## config.mk

```make
export PLATFORM = ihp-sg13g2
export DESIGN_NAME = regmem_req_port
export DESIGN_NICKNAME = d
export VERILOG_FILES = /design/src/rtl/regmem_req_port.sv
export SDC_FILE = /design/constraint.sdc
export NUM_CORES = 1
export LEC_CHECK = 0
export ABC_CLOCK_PERIOD_IN_PS = 1300
export BUFFER_PORTS_ARGS = -buffer_cell sg13g2_buf_2
export CAP_MARGIN = 0
export CORE_MARGIN = 24
export CORE_UTILIZATION = 50
export DETAILED_ROUTE_END_ITERATION = 6
export PLACE_DENSITY = 0.82
export SETUP_SLACK_MARGIN = 0.05
export SLEW_MARGIN = 0
export SYNTH_ARGS = -nofsm -noshare
export SYNTH_HDL_FRONTEND = slang
export SYNTH_SLANG_ARGS = --single-unit
```

## constraint.sdc

```tcl
create_clock -name clk_i -period 1.3 [get_ports clk_i]
set_clock_uncertainty 0.2 [all_clocks]
set_input_delay 0.065 -clock clk_i [delete_from_list [all_inputs] [get_ports clk_i]]
set_output_delay 0.065 -clock clk_i [all_outputs]
set_load 0.005 [all_outputs]
```

## src/rtl/regmem_req_port.sv

```systemverilog
// Valid/ready request front-end for the single-port masked register memory, with an in-order response skid FIFO.
// Define REGMEM_REQ_PORT_WRITE_ACK_EN to make every accepted write return a zero-data response.
module regmem_req_port #(
   parameter int WIDTH     = 16,
   parameter int HEIGHT    = 16,
   parameter int MASK      = 4,
   parameter int RSP_DEPTH = 2,
   localparam int ADDR_W   = $clog2(HEIGHT)
) (
   input  logic              clk_i,
   input  logic              reset_i,
   input  logic              reqValid_i,
   output logic              reqReady_o,
   input  logic              reqWrite_i,
   input  logic [MASK-1:0]   reqMask_i,
   input  logic [ADDR_W-1:0] reqAddr_i,
   input  logic [WIDTH-1:0]  reqWdata_i,
   output logic              rspValid_o,
   input  logic              rspReady_i,
   output logic [WIDTH-1:0]  rspRdata_o,
   output logic              memEnable_o,
   output logic              memWriteEnable_o,
   output logic [MASK-1:0]   memWriteMask_o,
   output logic [ADDR_W-1:0] memAddr_o,
   output logic [WIDTH-1:0]  memWriteData_o,
   input  logic [WIDTH-1:0]  memReadData_i
);

   localparam int PTR_W = (RSP_DEPTH > 1) ? $clog2(RSP_DEPTH) : 1;
   localparam int CNT_W = $clog2(RSP_DEPTH + 1);
   localparam int CRD_W = CNT_W + 1;

   logic [CNT_W-1:0] count_reg, count_next;
   logic [PTR_W-1:0] wr_ptr_reg, wr_ptr_next;
   logic [PTR_W-1:0] rd_ptr_reg, rd_ptr_next;
   logic             inflight_reg, inflight_next;
   logic             inflight_wr_reg, inflight_wr_next;
   logic [WIDTH-1:0] fifo_mem [RSP_DEPTH];

   logic [CRD_W-1:0] credit_used;
   logic             req_ready;
   logic             acc;
   logic             track_req;
   logic             fifo_empty;
   logic             fifo_push;
   logic             fifo_pop;
   logic [WIDTH-1:0] rsp_in_data;

   function automatic logic [PTR_W-1:0] ptr_inc(input logic [PTR_W-1:0] p);
      return (p == PTR_W'(RSP_DEPTH - 1)) ? '0 : p + 1'b1;
   endfunction

   // Credit counts both stored responses and the one still coming out of the memory,
   // so ready depends only on registered state.
   assign credit_used = CRD_W'(count_reg) + CRD_W'(inflight_reg);
   assign req_ready   = credit_used < CRD_W'(RSP_DEPTH);
   assign reqReady_o  = req_ready;

   assign acc = reqValid_i && req_ready && !reset_i;

   assign memEnable_o      = acc && !reqWrite_i;
   assign memWriteEnable_o = acc && reqWrite_i;
   assign memWriteMask_o   = (acc && reqWrite_i) ? reqMask_i : '0;
   assign memAddr_o        = reset_i ? '0 : reqAddr_i;
   assign memWriteData_o   = reset_i ? '0 : reqWdata_i;

`ifdef REGMEM_REQ_PORT_WRITE_ACK_EN
   assign track_req        = acc;
   assign inflight_wr_next = acc && reqWrite_i;
`else
   assign track_req        = acc && !reqWrite_i;
   assign inflight_wr_next = 1'b0;
`endif

   assign inflight_next = track_req;
   assign rsp_in_data   = inflight_wr_reg ? '0 : memReadData_i;
   assign fifo_empty    = (count_reg == '0);

   // Returning data bypasses the FIFO when it is empty; otherwise the head is shown.
   assign rspValid_o = !fifo_empty || inflight_reg;
   assign rspRdata_o = !fifo_empty   ? fifo_mem[rd_ptr_reg] :
                       inflight_reg  ? rsp_in_data : '0;

   assign fifo_push = inflight_reg && !(fifo_empty && rspReady_i);
   assign fifo_pop  = !fifo_empty && rspReady_i;

   always_comb begin
      count_next  = count_reg;
      wr_ptr_next = wr_ptr_reg;
      rd_ptr_next = rd_ptr_reg;
      if (fifo_push) begin
         wr_ptr_next = ptr_inc(wr_ptr_reg);
      end
      if (fifo_pop) begin
         rd_ptr_next = ptr_inc(rd_ptr_reg);
      end
      case ({fifo_push, fifo_pop})
         2'b10:   count_next = count_reg + CNT_W'(1);
         2'b01:   count_next = count_reg - CNT_W'(1);
         default: count_next = count_reg;
      endcase
   end

   always_ff @(posedge clk_i or posedge reset_i) begin
      if (reset_i) begin
         count_reg       <= '0;
         wr_ptr_reg      <= '0;
         rd_ptr_reg      <= '0;
         inflight_reg    <= 1'b0;
         inflight_wr_reg <= 1'b0;
      end else begin
         count_reg       <= count_next;
         wr_ptr_reg      <= wr_ptr_next;
         rd_ptr_reg      <= rd_ptr_next;
         inflight_reg    <= inflight_next;
         inflight_wr_reg <= inflight_wr_next;
      end
   end

   // Storage needs no reset: entries are only visible through count_reg.
   always_ff @(posedge clk_i) begin
      if (fifo_push) begin
         fifo_mem[wr_ptr_reg] <= rsp_in_data;
      end
   end

endmodule

```

# After elaboration in Yosys (flattened, before gate mapping)
# Memory sizes are Yosys's and may differ from the RTL's.
# Cells that the tools add are included.
[word_totals] regBits=5 mem_bits_rw=32 in_bits=45 output_inout_bits=44 wordCells=37 mem_count=1
[op_classes] addsub=5 order_cmp=1 n_eq_ne=2 muxes=10 reduce_logical=14
[mem_list] name="fifo_mem" words=2 width=16 read_ports=1 rd_clocked_by_memory_dff=0 wr=1 line="38" rtl="logic [WIDTH-1:0] fifo_mem [RSP_DEPTH];"
[ops] cell="$mux 16" count=3
[ops] cell="$mux 4" count=2
[ops] cell="$logic_and 1x1->1" count=7
[ops] cell="$logic_not 1->1" count=4
[ops] cell="$mux 1" count=4
[ops] cell="$pmux 2 s2" count=1
[ops] cell="$add 2x1->3" count=1
[ops] cell="$lt 3x2->1 const B" count=1
[ops] cell="$add 1x1->1 const B" count=2
[ops] cell="$add 2x1->2 const B" count=1
[ops] cell="$eq 2x1->1 const B" count=1
[ops] cell="$eq 2x2->1 const B" count=1
[ops] cell="$logic_not 2->1" count=1
[ops] cell="$reduce_bool 2->1" count=1
[ops] cell="$sub 2x1->2 const B" count=1
[ops] cell="$logic_or 1x1->1" count=1

# Longest topological paths before layout
# Gate-level depths: netlist of the first run.
[logic_depth] ltp_word=6 depth_mapped=5 depth_no_buf=3

# Worst setup path before layout of the first run
# Ideal clock, no wire load.
[synth_path] path_kind="reg-to-reg" start="register count_reg[0]" end="memory fifo_mem[0][10]" setup_time_ns=0.122 arrival_time_ns=0.825 setup_slack_ns=0.153 path_stages_with_launch=6 path_buffers=2 path_cell_list="dfrbpq_1 nor2_2 buf_8 a21oi_2 buf_8 mux2_1"
[synth_between] elab_chain_cells=6
[synth_rtl] element="start, declared" line="33" rtl="logic [CNT_W-1:0] count_reg, count_next;"
[synth_rtl] element="start signal, assigned" line="112" rtl="count_reg <= count_next;"
[synth_rtl] element="$logic_not 2->1" line="77" rtl="assign fifo_empty = (count_reg == '0);"
[synth_rtl] element="$logic_and 1x1->1" line="84" rtl="assign fifo_push = inflight_reg && !(fifo_empty && rspReady_i);"
[synth_rtl] element="$logic_not 1->1" line="84"
[synth_rtl] element="$logic_and 1x1->1" line="84"
[synth_rtl] element="$mux 1" line="122" rtl="if (fifo_push) begin"
[synth_rtl] element="$mux 1 (implied by the code)" line="123" rtl="fifo_mem[wr_ptr_reg] <= rsp_in_data;"
[synth_rtl] element="end, declared" line="38"
# No other way between the ends.

# Worst setup path in the final report of the first run
[layout_path] start="register count_reg[1]" end="output port rspRdata_o[4]"
[layout_between] elab_chain_cells=2
[layout_rtl] element="$logic_not 2->1" line="77"
[layout_rtl] element="$mux 16" line="81" rtl="assign rspRdata_o = !fifo_empty ? fifo_mem[rd_ptr_reg] :"
[layout_rtl] element="end, declared" line="20" rtl="output logic [WIDTH-1:0] rspRdata_o,"
# No other way between the ends.

==> results of run 1 <==
-- routing by layer --
| layer | vias up | wire, um | part of all wire, % |
|---|---|---|---|
| Metal1 | 1025 | - | - |
| Metal5 | - | 0 | 0 |
| Metal2 | 780 | 4300 | 49 |
| Metal3 | 14 | 4320 | 50 |
| Metal4 | 0 | 93 | 1.1 |
-- report_power, final --
part | internal (mW) | total [mW] | switching (mW)
combinational | 0.774 | 1.25 | 0.476
clock | 0.260 | 0.519 | 0.258
sequential | 2.26 | 2.43 | 0.176
total | 3.29 | 4.20 | 0.910
-- worst paths after layout --
kind                                          startpoint                  endpoint  cells after the start  slack (ns)
worst max-delay path            count_reg[1]$_DFFE_PP0P_             rspRdata_o[4]                      7       -0.01
worst min-delay path                             reset_i    rd_ptr_reg$_DFFE_PP0P_                      2       0.004
worst max register to register  count_reg[1]$_DFFE_PP0P_  fifo_mem[1][5]$_DFFE_PP_                      5        0.15
worst min register to register    wr_ptr_reg$_DFFE_PP0P_    wr_ptr_reg$_DFFE_PP0P_                      1        0.10
max in group asynchronous                        reset_i  count_reg[1]$_DFFE_PP0P_                      2        0.87
min in group clk_i                               reset_i    inflight_reg$_DFF_PP0_                      3        0.02
-- per-stage QoR --
step | std cells | utilization (%)
2_1_floorplan | 229 | -
3_3_place_gp | 323 | 69.1
3_5_place_dp | 323 | 69.1
4_1_cts | 365 | 78.9
5_1_grt | 370 | 80.1
6_report | 370 | 80.1
-- Yosys cell counts --
library cell,number,area [um2]
nand2b_1,1,9.07
nor2_2,1,10.9
and4_1,2,29.0
a21oi_2,2,29.0
dfrbpq_1,37,1810
xnor2_1,1,14.5
nor2b_1,37,336
a21oi_1,20,181
buf_8,3,70.8
buf_2,1,9.07
nor2_1,2,14.5
nand2_1,2,14.5
and2_1,5,45.4
a221oi_1,1,14.5
o21ai_1,18,163
inv_1,3,16.3
buf_1,11,79.8
xor2_1,2,29.0
mux2_1,32,581
tiehi,1,7.26
nand3_1,16,145
-- area by class of cell --
cell class | instances | area (um2) | share of cell area, %
multi-input combinational | 142 | 1620 | 30.0
tie | 32 | 232 | 4.30
clock inverter | 3 | 16.3 | 0.302
clock buffer | 9 | 131 | 2.42
timing repair buffer | 144 | 1570 | 29.0
inverter | 3 | 16.3 | 0.302
sequential | 37 | 1820 | 33.7
-- kinds of logic after synthesis --
logic type | count (synthesis) | synth area share (%)
multiplexers | 32 | 16.1
flip-flops | 37 | 50.2
other | 1 | 0.201
AND/OR/NAND/NOR | 66 | 16.7
AO/OA/AOI/OAI | 41 | 10.7
buffers and inverters | 18 | 4.87
XOR/XNOR | 3 | 1.21
-- layout by cell type, fill, tap and decap left out, types with 4 or more instances in the layout --
master,synthesis,layout
a21oi_1,20,20
buf_2,1,98
buf_8,3,6
buf_1,11,19
dlygate4sd3_1,0,19
o21ai_1,18,18
buf_4,0,9
and2_1,5,5
nand3_1,16,16
tiehi,1,32
inv_1,3,6
mux2_1,32,32
dfrbpq_2,0,4
nor2b_1,37,37
dfrbpq_1,37,33
-- timing repair --
action                                  4_1_cts  5_1_grt
pin swaps                                     9        2
hold buffers                                 19        0
resized for setup                            20        5
endpoints found under the setup margin       22       22
setup buffers                                11        5
endpoints found under the hold margin        37        0
-- critical path: stages, from the launching register on --
cell and delay, ns:
dfrbpq_2 0.20, nor2_2 0.13, buf_8 0.12, buf_16 0.07, buf_1 0.06, nand3_1 0.08, o21ai_1 0.06, buf_2 0.10
==> results.md, run 1 <==
- Metal3 usage: 12.3%
- Pins over their fanout limit: 0
- Final Hold Fails: 0
- Share of layout cells above drive strength 1: 33.2%
- Failing checks: negative setup slack
- Clock-pin slew on the worst setup and hold paths: 0.05 ns
- Post-route ant nets: 0
- Metal2 Usage GRT: 15.4%
- Total power: 4.20 mW
- Fin area: ~5400 um2
- Ys Warns: 1
- Max-cap viol count: 0
- Placed cell areas: 4660 um2
- Die Wd: 133 um
- Buffers added on ports: 88
- Clock Tree Root: buf_4
- CTS max path bufs: 2
- # Taps: 0
- Worst setup margin: -0.00960 ns
- Static Leak: 130 nW
- WP data required: 1.03 ns
- H-tree Lvls: 3
- RSZ-0062 raised after global routing: yes
- Area grow syn2layout: 49.6%
- Peak fanout along the critical path: 5
- Outcome: finished with violations
- Flops & latches, synth: 37
- Clk sinks: 37
- Antenna Diode Count: 0
- Max frequency: around 760 MHz
- WS Path Type: reg -> out
- Register area share after synthesis: roughly half
- Routed length per instance: 23.5 um
- Grt peak-use layer: Metal2
- Syn Area/Cell: between 15 and 20 um2
- Rel. slew slack: ~94%
- Vias/cell: around 4.9
- Drt initial violations: 73
- Global route overflow: 0
- Routed WL: 8710 um
- Post-synthesis cell area: around 3600 um2
- Die ar.: 17700 um2
- Post-synthesis cell count: 198
- Final nets: 414
- Max FFs per register: 32
- Vias: approximately 1800
- Routability cong.: 0.628
- Pre-CTS setup slack: about 0.13 ns
- Hold Path Class: in -> async
- Initial core utilization: 53.6%
- Peak supply drop: roughly 6 mV
- CTS tree: built
- Remaining DRCs: 0
- Chip height: 133 um
- Min Tclk post-route: 1.31 ns
- Largest net degree at the start of global routing: 9
- CTS buffer count: 9
- Pwr Density: 778 nW/um2
- Worst skew pair latency: between 0.2 and 0.25 ns
- Final Max Tran Viols: 0
- CP Capture Type: output port
- CP Launch Type: flip-flop
- Setup TNS: -0.00960 ns
- Final setup vio count: 1
- Minimum hold slack: 0.00433 ns
- Fillcell total: 273
- Initial antenna violation count: 0
- Row count: 21
- Worst-Margin Slew: 0.155 ns
- Metal4 Usage GRT: 0%
- Initial DRT Pass Iterations: 4
- Final critical-path share of the clock period: 101%
- WP data arrival: 1.04 ns
- Distinct cells, synth: 21
- First-pass GRT wire length: 13100 um
- GRT Util Overall: just under 7%
- Number of global-route vias before repair: 1969
- Core Area: 6740 um2
- Ports: just under 90
- Hpwl dp: 6540 um
Note: power is estimated with default switching activity, not from simulation.
==> run 2: changes to the inputs <==
--- a/config.mk
+++ b/config.mk
@@ -10,6 +10,7 @@
 export CAP_MARGIN = 0
 export CORE_MARGIN = 24
 export CORE_UTILIZATION = 50
+export CTS_BUF_LIST = sg13g2_buf_8
 export DETAILED_ROUTE_END_ITERATION = 6
 export PLACE_DENSITY = 0.82
 export SETUP_SLACK_MARGIN = 0.05
==> results.md, run 2 (synthesized netlist as in run 1, its figures left out) <==
- WL Metal3: 4320 um (+0.21%)
- CTS buffer count: 9 (unchanged)
- Global route overflow: 0 (unchanged)
- Largest net degree at the start of global routing: 9 (unchanged)
- Core Area: 6740 um2 (unchanged)
- Fin area: 5370 um2 (-0.54%)
- R2R depth: 5 (unchanged)
- Vias/cell: 4.94 (+0.53%)
- Most frequent cells in the layout: 97 x buf_2, 37 x nor2b_1, 33 x dfrbpq_1
- CTS max path bufs: 2 (unchanged)
- RSZ-0062 raised after global routing: yes
- Number of global-route vias before repair: 1952 (-0.86%)
- WP data required: 1.03 ns (about the same)
- Clk sinks: 37 (unchanged)
- Pins over their fanout limit: 0 (unchanged)
- Rel. slew slack: 93.7% (-0.10 points)
- WL Metal2: 4160 um (-3.1%)
- Area grow syn2layout: 48.8%
- Die ar.: 17700 um2 (unchanged)
- Max-cap viol count: 0 (unchanged)
- Final nets: 409 (-1.2%)
- P_int: 3.51 mW (+6.7%)
- Antenna Diode Count: 0 (unchanged)
- Buffers added on ports: 88 (unchanged)
- Min Tclk post-route: 1.24 ns (-0.0720 ns)
- Share of layout cells above drive strength 1: 33.4% (+0.18 points)
- Final Hold Fails: 0 (unchanged)
- Remaining DRCs: 0 (unchanged)
- WL Metal4: 124 um (+33%)
- Flop pwr share: 54.8% (-3.1 points)
- Clock Tree Root: buf_8
- R2r startpoint: count_reg[1]$_DFFE_PP0P_
- Chip height: 133 um (unchanged)
- Net Sw Power: 0.948 mW (+4.1%)
- Worst reg2reg path endpoint: fifo_mem[0][0]$_DFFE_PP_
- CTS tree: built
- Routed WL: 8610 um (-1.1%)
- WP data arrival: 0.97 ns (-0.07 ns)
- Initial core utilization: 53.6% (unchanged)
- Worst-Margin Slew: 0.158 ns (+0.00260 ns)
- Commonest non-fill, non-tap cell in the layout: buf_2
- Routed length per instance: 23.6 um (+0.26%)
- Hold Path Class: in -> async
- FF-to-FF setup slack: 0.17 ns (+0.02 ns)
- Initial DRT Pass Iterations: 4 (unchanged)
- Worst skew pair latency: 0.17 ns (-0.05 ns)
- CP Capture Type: output port
- Pwr Density: 830 nW/um2 (+6.7%)
- Static Leak: 131 nW (+0.70%)
- Max FFs per register: 32 (unchanged)
- First-pass GRT wire length: 12900 um (-2.1%)
- Final setup vio count: 0 (-1)
- # Taps: 0 (unchanged)
- GRT Util Overall: 6.73% (-0.12 points)
- Hpwl dp: 6540 um (unchanged)
- Routability cong.: 0.628 (unchanged)
- Outcome: finished, final reports clean
- Top Layer Used: Metal4
- Ports: 89 (unchanged)
- CP Launch Type: flip-flop
- Initial antenna violation count: 0 (unchanged)
- Peak supply drop: 4.99 mV (-15%)
- Post-route ant nets: 0 (unchanged)
- Sw Ratio: 21.2% (-0.41 points)
- Max frequency: 808 MHz (+5.8%)
- Final critical-path share of the clock period: 95.2% (-5.5 points)
- Row count: 21 (unchanged)
- H-tree Lvls: 3 (unchanged)
- Clock-pin slew on the worst setup and hold paths: 0.03 ns (-0.02 ns)
- Clock power share: 18.5% (+6.2 points)
- Vias: 1804 (-0.82%)
- Die Wd: 133 um (unchanged)
- WS Path Type: reg -> out
- Final Max Tran Viols: 0 (unchanged)
- Placed cell areas: 4660 um2 (unchanged)
- Peak fanout along the critical path: 5 (unchanged)
- Drt initial violations: 82 (+12%)
- Setup TNS: 0 ns (+0.00960 ns)
- Comb pwr share: 26.7% (-3.1 points)
==> run 2: changes by cell type in the layout (fill, tap and decap cells not counted), sizes merged <==
| cell | change |
|---|---|
| buf | -5 |
==> run 2: worst max path at each step <==
stage               slack [ns]                startpoint                        end
floorplan                 0.15  count_reg[0]$_DFFE_PP0P_  fifo_mem[0][10]$_DFFE_PP_
global placement          0.16  count_reg[0]$_DFFE_PP0P_              rspRdata_o[3]
detailed placement        0.13  count_reg[0]$_DFFE_PP0P_              rspRdata_o[3]
CTS                       0.03  count_reg[1]$_DFFE_PP0P_              rspRdata_o[9]
global route             0.001  count_reg[1]$_DFFE_PP0P_              rspRdata_o[3]
finish                    0.06  count_reg[1]$_DFFE_PP0P_              rspRdata_o[3]
==> run 2: power by group through the flow <==
stage	combinational (mW)	clock (mW)	sequential, mW
floorplan	0.759	0	2.38
global placement	1.08	0	2.44
detailed placement	1.10	0	2.45
CTS	1.17	0.833	2.45
global route	1.32	0.887	2.49
finish	1.19	0.825	2.44
==> run 2: worst max-delay path, cell delays in order (launching register included) <==
cell and delay (ns):
dfrbpq_2 0.20, nor2_2 0.12, buf_2 0.13, buf_2 0.10, nand3_1 0.09, o21ai_1 0.06, buf_2 0.11
==> run 2: what timing repair did <==
| action | CTS | global route |
|---|---|---|
| gates cloned | 0 | 0 |
| resized for setup | 10 | 13 |
| hold buffers | 19 | 0 |
| endpoints found under the hold margin | 37 | 0 |
| setup buffers | 6 | 5 |
| pin swaps | 1 | 6 |
| endpoints found under the setup margin | 15 | 21 |
==> run 2: final cells by class <==
cell class                 instances  area, um2
clock buffer                       9        212
clock inverter                     3       16.3
fill                             280       1370
inverter                           3       16.3
multi-input combinational        142       1620
sequential                        37       1820
tie                               32        232
timing repair buffer             139       1450
==> run 2: per-layer routing <==
layer / GRT usage, % / up-vias
Metal1: - / 1013
Metal2: 14.8 / 775
Metal3: 12.2 / 16
Metal4: 0.209 / 0
Metal5: 0 / -
==> run 2: stage by stage <==
step           hold WS (ns)  util (%)  instances  total power [mW]  worst slack, ns
3_3_place_gp         0.0459      69.1        323              3.52            0.159
4_1_cts              0.0610      78.2        360              4.45           0.0345
6_report             0.0630      79.7        365              4.46           0.0624
3_5_place_dp         0.0554      69.1        323              3.55            0.132
2_1_floorplan       -0.0186         -        229              3.14            0.153
5_1_grt              0.0861      79.7        365              4.69          0.00128
